===== src/rtl/dmem_responder.sv =====
// dmem_responder: data-memory responder on the CPU load/store port.
// A request captured in IDLE waits LATENCY cycles in WAIT, then RESP issues a
// one-cycle ack with registered load data and a fault flag. Misaligned or
// out-of-range accesses fault: stores are suppressed and loads return zero.
// Optional feature macro: DMEM_BYTE_LANES_EN adds per-byte store enables (be).
`timescale 1ns/1ps
module dmem_responder #(
  parameter int DEPTH   = 64,
  parameter int LATENCY = 2
) (
  input  logic        clk,
  input  logic        rst,
  input  logic        req,
  input  logic        we,
  input  logic [31:0] addr,
  input  logic [31:0] wd,
`ifdef DMEM_BYTE_LANES_EN
  input  logic [3:0]  be,
`endif
  output logic        ack,
  output logic [31:0] rd,
  output logic        err,
  output logic        busy
);

  localparam int         AW  = $clog2(DEPTH);
  localparam logic [3:0] LAT = 4'(LATENCY);

  typedef enum logic [1:0] {IDLE = 2'd0, WAIT = 2'd1, RESP = 2'd2} state_t;

  state_t      state_r;
  state_t      state_nx_s;
  logic [3:0]  cnt_r;
  logic        we_r;
  logic [31:0] addr_r;
  logic [31:0] wd_r;
  logic        cur_we_s;
  logic [31:0] cur_addr_s;
  logic [31:0] cur_wd_s;
  logic [3:0]  cur_be_s;
  logic        fault_s;
  logic        enter_resp_s;
  logic [AW-1:0] idx_s;
  logic [31:0] mem [DEPTH];
`ifdef DMEM_BYTE_LANES_EN
  logic [3:0]  be_r;
`endif

  // Word access faults when not 4-byte aligned or beyond the last stored word.
  function automatic logic addr_fault(input logic [31:0] a);
    return (a[1:0] != 2'b00) || ({2'b00, a[31:2]} >= 32'(DEPTH));
  endfunction

  // Next-state logic for the IDLE/WAIT/RESP handshake.
  always_comb begin
    state_nx_s = state_r;
    case (state_r)
      IDLE: begin
        if (req) begin
          state_nx_s = (LATENCY == 0) ? RESP : WAIT;
        end else begin
          state_nx_s = IDLE;
        end
      end
      WAIT: begin
        if (cnt_r == 4'd1) begin
          state_nx_s = RESP;
        end else begin
          state_nx_s = WAIT;
        end
      end
      RESP:    state_nx_s = IDLE;
      default: state_nx_s = IDLE;
    endcase
  end

  // Select the live request in IDLE (zero-latency path) or the captured one later.
  always_comb begin
    cur_we_s   = we_r;
    cur_addr_s = addr_r;
    cur_wd_s   = wd_r;
`ifdef DMEM_BYTE_LANES_EN
    cur_be_s   = be_r;
`else
    cur_be_s   = 4'hF;
`endif
    if (state_r == IDLE) begin
      cur_we_s   = we;
      cur_addr_s = addr;
      cur_wd_s   = wd;
`ifdef DMEM_BYTE_LANES_EN
      cur_be_s   = be;
`endif
    end else begin
      cur_we_s   = we_r;
    end
    fault_s      = addr_fault(cur_addr_s);
    idx_s        = cur_addr_s[2 +: AW];
    enter_resp_s = (state_nx_s == RESP) && (state_r != RESP);
  end

  // State register, wait counter and request capture.
  always_ff @(posedge clk) begin
    if (rst) begin
      state_r <= IDLE;
      cnt_r   <= 4'd0;
      we_r    <= 1'b0;
      addr_r  <= 32'd0;
      wd_r    <= 32'd0;
`ifdef DMEM_BYTE_LANES_EN
      be_r    <= 4'd0;
`endif
    end else begin
      state_r <= state_nx_s;
      case (state_r)
        IDLE: begin
          if (req) begin
            cnt_r  <= LAT;
            we_r   <= we;
            addr_r <= addr;
            wd_r   <= wd;
`ifdef DMEM_BYTE_LANES_EN
            be_r   <= be;
`endif
          end
        end
        WAIT:    cnt_r <= cnt_r - 4'd1;
        RESP:    cnt_r <= cnt_r;
        default: cnt_r <= 4'd0;
      endcase
    end
  end

  // Registered response: ack/err only in the RESP cycle, rd holds between loads.
  always_ff @(posedge clk) begin
    if (rst) begin
      ack  <= 1'b0;
      err  <= 1'b0;
      rd   <= 32'd0;
      busy <= 1'b0;
    end else begin
      ack  <= enter_resp_s;
      err  <= enter_resp_s ? fault_s : 1'b0;
      busy <= (state_nx_s != IDLE);
      if (enter_resp_s && !cur_we_s) begin
        rd <= fault_s ? 32'd0 : mem[idx_s];
      end
    end
  end

  // Store commit on the edge entering RESP; faulting stores write nothing.
  always_ff @(posedge clk) begin
    if (!rst && enter_resp_s && cur_we_s && !fault_s) begin
      for (int k = 0; k < 4; k++) begin
        if (cur_be_s[k]) begin
          mem[idx_s][8*k +: 8] <= cur_wd_s[8*k +: 8];
        end
      end
    end
  end

endmodule


===== config.mk =====
export PLATFORM = asap7
export DESIGN_NAME = dmem_responder
export DESIGN_NICKNAME = d
export VERILOG_FILES = /design/src/rtl/dmem_responder.sv
export SDC_FILE = /design/constraint.sdc
export NUM_CORES = 2
export LEC_CHECK = 0
export BUFFER_PORTS_ARGS = -buffer_cell BUFx2_ASAP7_75t_R
export CORE_MARGIN = 1
export CORE_UTILIZATION = 29
export CORNER = BC
export CTS_BUF_LIST = BUFx8_ASAP7_75t_R
export DETAILED_ROUTE_END_ITERATION = 7
export GPL_TIMING_DRIVEN = 1
export PLACE_DENSITY_LB_ADDON = 0.2
export REMOVE_ABC_BUFFERS = 1
export SYNTH_ARGS = -nofsm -noshare
export SYNTH_HDL_FRONTEND = slang
export SYNTH_SLANG_ARGS = --single-unit

===== constraint.sdc =====
# times in ps, capacitances in fF
create_clock -name clk -period 290 [get_ports clk]
set_input_delay 14.5 -clock clk [delete_from_list [all_inputs] [get_ports clk]]
set_output_delay 14.5 -clock clk [all_outputs]
set_load 5 [all_outputs]

===== asap7_excerpts/config.mk =====
# Some lines of asap7/config.mk
# A value set with ?= is a default, which the design's own settings replace.
export DONT_USE_CELLS          = *x1p*_ASAP7* *xp*_ASAP7*
export DONT_USE_CELLS          += SDF* ICG*
export PLACE_DENSITY ?= 0.60
export MIN_ROUTING_LAYER       ?= M2
export MIN_CLK_ROUTING_LAYER   ?= M4
export MAX_ROUTING_LAYER       ?= M7

===== asap7_excerpts/tech.lef =====
# Some lines of asap7/lef/asap7_tech_1x_201209.lef
LAYER M2
  TYPE ROUTING ;
  DIRECTION HORIZONTAL ;
  WIDTH 0.018 ;
  PITCH 0.045 0.036 ;
END M2
LAYER M3
  TYPE ROUTING ;
  DIRECTION VERTICAL ;
  PITCH 0.036 ;
  WIDTH 0.018 ;
END M3
LAYER M4
  TYPE ROUTING ;
  DIRECTION HORIZONTAL ;
  PITCH 0.048 ;
  WIDTH 0.024 ;
END M4
LAYER M5
  TYPE ROUTING ;
  DIRECTION VERTICAL ;
  PITCH 0.048 ;
  WIDTH 0.024 ;
END M5
LAYER M6
  TYPE ROUTING ;
  DIRECTION HORIZONTAL ;
  PITCH 0.064 ;
  WIDTH 0.032 ;
END M6
LAYER M7
  TYPE ROUTING ;
  DIRECTION VERTICAL ;
  PITCH 0.064 ;
  WIDTH 0.032 ;
  TYPE ROUTING ;
  DIRECTION VERTICAL ;
END M7
# Some lines of asap7/lef/asap7sc7p5t_28_R_1x_220121a.lef
SITE asap7sc7p5t
  CLASS CORE ;
  SIZE 0.054 BY 0.270 ;
END asap7sc7p5t

===== asap7_excerpts/setRC.tcl =====
# Some lines of asap7/setRC.tcl
# kohm/um and fF/um, for estimates until the routed wires are extracted.
set_layer_rc -layer M2 -resistance 4.62311E-02 -capacitance 1.84542E-01
set_layer_rc -layer M3 -resistance 3.63251E-02 -capacitance 1.53955E-01
set_layer_rc -layer M4 -resistance 2.03083E-02 -capacitance 1.89434E-01
set_layer_rc -layer M5 -resistance 1.93005E-02 -capacitance 1.71593E-01
set_layer_rc -layer M6 -resistance 1.18619E-02 -capacitance 1.76146E-01
set_layer_rc -layer M7 -resistance 1.25311E-02 -capacitance 1.47030E-01
set_wire_rc -signal -resistance 3.23151E-02 -capacitance 1.73323E-01
set_wire_rc -clock -resistance 5.13971E-02 -capacitance 1.44549E-01

===== asap7_excerpts/cells.lib =====
/* An excerpt, not the whole library; the values are those that the flow read. It holds, for a
   selection of cell families, the type with the most instances after synthesis. Some cells of the
   worst setup path after layout are included. Some of that path's arcs have their delay table, in
   full. Where several tables fit an arc's edges, the slowest sets its delay; tables that set no
   delay on this path are left out. Further tables are examples, with their first few index points
   only. Units and nominal conditions, the same in each file, are given once. Other cells,
   attributes and tables are omitted. */
/* asap7/lib/NLDM/asap7sc7p5t_OA_RVT_FF_nldm_211120.lib.gz */
library (asap7sc7p5t_OA_RVT_FF_nldm_211120) {
  delay_model : table_lookup;
  capacitive_load_unit (1,ff);
  leakage_power_unit : "1pW";
  time_unit : "1ps";
  voltage_unit : "1V";
  nom_temperature : 0;
  nom_voltage : 0.77;
  operating_conditions (PVT_0P77V_0C) {
    process : 1;
    temperature : 0;
    voltage : 0.77;
  }
  lu_table_template (delay_template_7x7_x1) {
    variable_1 : input_net_transition;
    variable_2 : total_output_net_capacitance;
  }
  power_lut_template (power_template_7x7_x1) {
    variable_1 : input_transition_time;
    variable_2 : total_output_net_capacitance;
  }
  cell (OA21x2_ASAP7_75t_R) {
    area : 0.10206;
    leakage_power () {
      value : 118.393;
    }
    pin (Y) {
      direction : output;
      function : "(A1 * B) + (A2 * B)";
      timing () {
        related_pin : "B";
        timing_sense : positive_unate;
        timing_type : combinational;
        when : "(A1 * !A2)";
        cell_rise (delay_template_7x7_x1) {
          index_1 ("5, 10, 20, 40, 80, 160, 320");
          index_2 ("1.44, 2.88, 5.76, 11.52, 23.04, 46.08, 92.16");
          values ( \
            "16.2206, 18.7715, 23.1502, 31.1067, 46.4611, 76.8978, 137.659", \
            "17.1387, 19.688, 24.067, 32.0298, 47.3849, 77.8255, 138.587", \
            "18.9316, 21.4773, 25.8598, 33.8223, 49.1643, 79.6105, 140.368", \
            "21.713, 24.3251, 28.7729, 36.8195, 52.1936, 82.6403, 143.418", \
            "25.7161, 28.3808, 32.8934, 40.9589, 56.4464, 86.9932, 147.727", \
            "31.0501, 33.8855, 38.5195, 46.6284, 62.1785, 92.6434, 153.608", \
            "37.5161, 40.666, 45.6937, 54.1401, 69.7116, 100.244, 161.192" \
          );
        }
      }
      internal_power () {
        related_pin : "B";
        when : "(!A1 * A2)";
        rise_power (power_template_7x7_x1) {
          index_1 ("5, 10, 20");
          index_2 ("1.44, 2.88, 5.76");
          values ( \
            "0.2211, 0.231332, 0.242734", \
            "0.215092, 0.224645, 0.236653", \
            "0.210249, 0.217085, 0.221296" \
          );
        }
      }
    }
    pin (A1) {
      direction : input;
      capacitance : 0.618357;
      rise_capacitance : 0.61012;
      fall_capacitance : 0.618357;
    }
    pin (A2) {
      direction : input;
      capacitance : 0.64849;
      rise_capacitance : 0.64849;
      fall_capacitance : 0.648421;
    }
    pin (B) {
      direction : input;
      capacitance : 0.636321;
      rise_capacitance : 0.636321;
      fall_capacitance : 0.629252;
    }
  }
}
/* asap7/lib/NLDM/asap7sc7p5t_SIMPLE_RVT_FF_nldm_211120.lib.gz */
library (asap7sc7p5t_SIMPLE_RVT_FF_nldm_250407) {
  cell (NAND2x1_ASAP7_75t_R) {
    area : 0.08748;
    cell_leakage_power : 73.0228;
    leakage_power () {
      value : 73.0228;
    }
    pin (Y) {
      direction : output;
      function : "(!A) + (!B)";
    }
    pin (A) {
      direction : input;
      capacitance : 1.07898;
      rise_capacitance : 1.07898;
      fall_capacitance : 1.04531;
    }
    pin (B) {
      direction : input;
      capacitance : 1.08055;
      rise_capacitance : 1.07894;
      fall_capacitance : 1.08055;
    }
  }
}
/* asap7/lib/NLDM/asap7sc7p5t_SEQ_RVT_FF_nldm_220123.lib */
library (asap7sc7p5t_SEQ_RVT_FF_nldm_220123) {
  lu_table_template (delay_template_7x7) {
    variable_1 : input_net_transition;
    variable_2 : total_output_net_capacitance;
  }
  power_lut_template (passive_power_template_7x1) {
    variable_1 : input_transition_time;
  }
  cell (DFFHQNx1_ASAP7_75t_R) {
    area : 0.2916;
    leakage_power () {
      value : 150.698;
    }
    pin (QN) {
      direction : output;
      function : "IQN";
      timing () {
        related_pin : "CLK";
        timing_sense : non_unate;
        timing_type : rising_edge;
        cell_fall (delay_template_7x7) {
          index_1 ("5, 10, 20, 40, 80, 160, 320");
          index_2 ("0.72, 1.44, 2.88, 5.76, 11.52, 23.04, 46.08");
          values ( \
            "32.221, 35.789, 41.5655, 50.4255, 65.2031, 92.4605, 145.878", \
            "33.746, 37.3171, 43.095, 51.954, 66.7169, 93.9906, 147.409", \
            "36.461, 40.0331, 45.8049, 54.6668, 69.46, 96.7046, 150.123", \
            "40.3932, 43.9543, 49.7248, 58.5865, 73.3693, 100.627, 154.045", \
            "45.564, 49.1282, 54.8955, 63.7651, 78.5317, 105.809, 159.231", \
            "52.3004, 55.8437, 61.6145, 70.4879, 85.2735, 112.537, 165.966", \
            "60.604, 64.1543, 69.9242, 78.7897, 93.5819, 120.861, 174.31" \
          );
        }
      }
    }
    pin (CLK) {
      direction : input;
      capacitance : 0.52201;
      rise_capacitance : 0.517449;
      fall_capacitance : 0.52201;
      internal_power () {
        when : "(!D * !QN)";
        fall_power (passive_power_template_7x1) {
          index_1 ("5, 10, 20");
          values ( \
            "0.729938, 0.724046, 0.718802" \
          );
        }
      }
    }
    pin (D) {
      direction : input;
      capacitance : 0.62135;
      rise_capacitance : 0.62135;
      fall_capacitance : 0.619256;
    }
    ff (IQN,IQNN) {
      clocked_on : "CLK";
      next_state : "!D";
    }
  }
}

The excerpt's cells in the synthesized netlist:

Instances and area
* OA21x2: number 2317, area of all instances 236.473 um2
* NAND2x1: number 2164, area of all instances 189.307 um2
* DFFHQNx1: number 2153, area of all instances 627.815 um2
* types not in the excerpt (33): number 3880, area of all instances 376.412 um2
* all cells: number 10514, area of all instances 1430.006 um2

Worst setup path after layout, arc by arc:

With extracted wires. A load is pins plus wire; the timer also models wire resistance, so a delay can differ from the table's value at that load.

* path type: flip-flop to flip-flop
* clock arrival at the launching flip-flop: 102.4 ps

Arcs
* DFFHQNx1: arc CLK -> QN, edge in and out rise -> fall, wire delay to the input 0.0 ps, input transition 11.7 ps, fanout 2, load capacitance 3.67 fF, arc delay 45.9 ps
* NAND2x2: arc B -> Y, edge in and out fall -> rise, wire delay to the input 0.2 ps, input transition 29.3 ps, fanout 4, load capacitance 4.60 fF, arc delay 17.8 ps
* BUFx6f: arc A -> Y, edge in and out rise -> rise, wire delay to the input 0.3 ps, input transition 22.3 ps, fanout 5, load capacitance 11.79 fF, arc delay 16.5 ps
* BUFx6f: arc A -> Y, edge in and out rise -> rise, wire delay to the input 11.2 ps, input transition 38.2 ps, fanout 4, load capacitance 3.69 fF, arc delay 18.8 ps
* BUFx6f: arc A -> Y, edge in and out rise -> rise, wire delay to the input 0.2 ps, input transition 8.2 ps, fanout 3, load capacitance 3.77 fF, arc delay 12.6 ps
* AOI21x1: arc A1 -> Y, edge in and out rise -> fall, wire delay to the input 0.2 ps, input transition 7.2 ps, fanout 7, load capacitance 10.37 fF, arc delay 23.0 ps
* OR3x1: arc C -> Y, edge in and out fall -> fall, wire delay to the input 7.7 ps, input transition 59.0 ps, fanout 1, load capacitance 1.45 fF, arc delay 29.4 ps
* BUFx6f: arc A -> Y, edge in and out fall -> fall, wire delay to the input 0.1 ps, input transition 13.2 ps, fanout 12, load capacitance 17.83 fF, arc delay 16.4 ps
* BUFx6f: arc A -> Y, edge in and out fall -> fall, wire delay to the input 12.2 ps, input transition 42.1 ps, fanout 4, load capacitance 2.93 fF, arc delay 21.2 ps
* OR3x2: arc A -> Y, edge in and out fall -> fall, wire delay to the input 0.2 ps, input transition 7.2 ps, fanout 5, load capacitance 9.30 fF, arc delay 35.1 ps
* BUFx6f: arc A -> Y, edge in and out fall -> fall, wire delay to the input 0.4 ps, input transition 31.9 ps, fanout 20, load capacitance 25.50 fF, arc delay 21.3 ps
* NAND2x1: arc B -> Y, edge in and out fall -> rise, wire delay to the input 19.1 ps, input transition 64.0 ps, fanout 1, load capacitance 0.83 fF, arc delay 16.9 ps
* OA21x2: arc B -> Y, edge in and out rise -> rise, wire delay to the input 0.1 ps, input transition 18.6 ps, fanout 1, load capacitance 0.69 fF, arc delay 17.3 ps

* arrival time: 446.8 ps
* data required time: 381.9 ps
* slack: -64.8 ps

==> metrics.yaml <==
place_inst: 11613
top_layer: "M6"
grt_use_total_pct: 11.76
ys_ff_latch: 2153
fmax_mhz: 2818
syn_inst: 10514
initial_core_util_pct: 29.15
syn_area_per_cell_um2: 0.1360
dr.pass1.iters: 6
clkTransAtPathRegs_ps: 12
grt_max_degree: 69
gp_congestion: 0.6036
tritoncts: "done"
max_slew_margin_pct: 52.55
outcome: "complete, but fails checks"
yosysSeqAreaShare_pct: 43.90
rsz0062_at_grt: "yes"
antenna_cells: 0
dp_hpwl_um: 37680
arrival_ps: 447
maxSlewViolCount: 0
max-vdd-ir-drop_v: 0.003979
reg2reg_from: "state_r[1]"
startpoint: "state_r[1]"
cp_slowest_cell: "DFFHQNx1"
pin_count: 103
wire_per_inst_um: 4.251
final.setup.worst_slack_ps: -64.83
clockRootBuffer: "BUFx8"
hold_viol: 0
placed_area_um2: 1507
clkSinkCount: 2153
worstPathRequired_ps: 382
fp-row-count: 259
final_cells: 12827
drc: 0
end_kind: "register"
worstPathMaxFanout: 20
drv_cap: 0
period_minus_slack_ps: 354.8
post-route-period-util_pct: 122.4
die_w_um: 72.22
final_area_um2: 1657
mostFrequentLayoutCell: "OA21x2"
viasPerCell: 8.910
netlist_area_um2: 1430
tightest_slew_ps: 151.9
reg2reg_depth: 12
dieArea_um2: 5216
m2Wirelength_um: 21760
drt_iter0_markers: 1854
vias: 114283
endpoint: "mem[20][4]"
setup_viol: 2080
fillers: 21994
area_growth_pct: 15.89
path_cells: "NAND2x2, BUFx6f, BUFx6f, BUFx6f, AOI21x1, OR3x1, BUFx6f, BUFx6f, OR3x2, BUFx6f, NAND2x1, OA21x2"
grt_pass1_vias: 94367
leakagePower_nw: 1355
dr_wl_m3_um: 25650
die_h_um: 72.22
ff2ff_setup_slack_ps: -65
hold_path_startpoint: "addr[2]"
synth_flop_cell: "DFFHQNx1"
crit_path_start_kind: "register"
port_buffers: 102
final_cell_mix: "OA21x2, DFFHQNx1, NAND2x1"
wl_um: 54530
cpPeakStageDelay_ps: 46
async_reset_ff_share_pct: 0
worstSetupPathType: "reg -> reg"
p_per_area_nw_per_um2: 15250
ant_nets: 0
yosys_warnings: 1
drive_gt1_share_pct: 46.38
clk_path_buf_depth: 4
wl_m4_um: 5901
grt-ovfl-total: 0
numCtsBuffers: 275
worst_hold_path_type: "in -> reg"
htreeDepth: 5
coreArea_um2: 4905
failed_checks: "negative setup slack"
clock_skew_ps: 8.345
cp_common_cell: "BUFx6f"
fin_nets: 11929
r2r_end: "mem[20][4]"
insertion_delay_ps: 104
grt_pass1_wl_um: 71420
yosysUniqueCellTypes: 36
[flip-flops by register name, indices dropped and copies added (netlist names)]
name     cells
mem       2048
addr_r      32
rd          32
wd_r        32
cnt_r        4
state_r      2
busy         1
err          1
we_r         1
[worst min-delay path by stage]
stage | end | depth (start not counted)
5_1_grt | addr_r[2] | 9
3_5_place_dp | rd[22] | 1
2_1_floorplan | cnt_r[3] | 1
3_3_place_gp | rd[22] | 1
6_report | addr_r[2] | 9
4_1_cts | addr_r[2] | 9
[layer usage]
metal / global-route usage (%) / up-vias
M7: 0 / -
M6: 0 / 0
M5: 1.733 / 18
M4: 3.630 / 775
M3: 23.45 / 7603
M2: 28.49 / 66949
M1: - / 38938
[cells in the mapped netlist (2+ instances only)]
cell type / n / area [µm²]
NOR3x1: 2 / 0.3208
OR3x2: 3 / 0.3062
AND2x2: 17 / 1.487
BUFx6f: 218 / 31.78
AO21x1: 1529 / 133.8
AO31x2: 42 / 9.798
BUFx2: 720 / 52.49
OR3x4: 3 / 0.3937
AND4x1: 297 / 30.31
AOI22x1: 6 / 0.8748
NAND3x1: 14 / 2.245
BUFx12f: 33 / 8.661
AND3x1: 146 / 12.77
OA211x2: 159 / 18.55
OA21x2: 2317 / 236.5
INVx2: 2 / 0.1166
NOR2x1: 8 / 0.6998
AOI21x1: 6 / 0.6998
AND5x1: 10 / 1.166
OR5x1: 2 / 0.2333
OR4x1: 24 / 2.449
DFFHQNx1: 2153 / 627.8
OAI22x1: 32 / 4.666
BUFx4f: 6 / 0.6998
OA33x2: 6 / 0.8748
OR3x1: 145 / 12.68
NAND2x1: 2164 / 189.3
OA22x2: 186 / 27.12
INVx1: 48 / 2.100
OR2x2: 34 / 2.974
BUFx3: 177 / 15.48
[kinds of logic after synthesis]
| logic type | after synthesis | synth area share, % |
|---|---|---|
| AO/OA/AOI/OAI | 4283 | 30.27 |
| buffers and inverters | 1206 | 7.806 |
| flip-flops | 2153 | 43.90 |
| AND/OR/NAND/NOR | 2872 | 18.03 |
[cell type report]
type	count	area, µm²	area share [%]
Sequential cell	2153	627.8	37.88
Multi-Input combinational cell	7158	700.2	42.25
Clock buffer	336	58.79	3.547
Inverter	50	2.260	0.1364
Tap cell	779	22.72	1.371
Timing Repair Buffer	2223	239.0	14.42
Clock inverter	128	6.561	0.3959
[timing repair]
item,CTS,global route
setup buffers,86,64
hold buffers,539,0
gates cloned,31,38
endpoints found under the setup margin,2080,2080
endpoints found under the hold margin,2132,0
pin swaps,103,59
gates resized for setup,263,192
[worst max-delay path, delay by kind of cell, from the launching register on]
family | cells | cell delay [ps]
buf+inv | 6 | 107
simple gates | 4 | 99
flops | 1 | 46
compound gates | 2 | 40
[where the power goes]
part	internal, mW	switching [mW]	leakage (nW)	total, mW
logic	2.00	2.30	1030	4.30
clock network	5.33	4.40	54.3	9.73
registers	11.2	0.0254	270	11.2
[metrics by stage]
step	total power [mW]	hold slack (ps)	util, %	worst slack [ps]	setup TNS (ps)
floorplan	14.27	10.51	-	-545.4	-931453
global placement	15.57	35.47	30.72	-69.20	-88712
detailed placement	15.57	35.51	30.72	-70.52	-87965
CTS	25.23	0.1622	33.36	-49.08	-79344
global route	25.78	14.00	33.79	-68.84	-109857
finish	25.27	26.03	33.79	-64.83	-96024
Power figures use the tool's default switching activity.
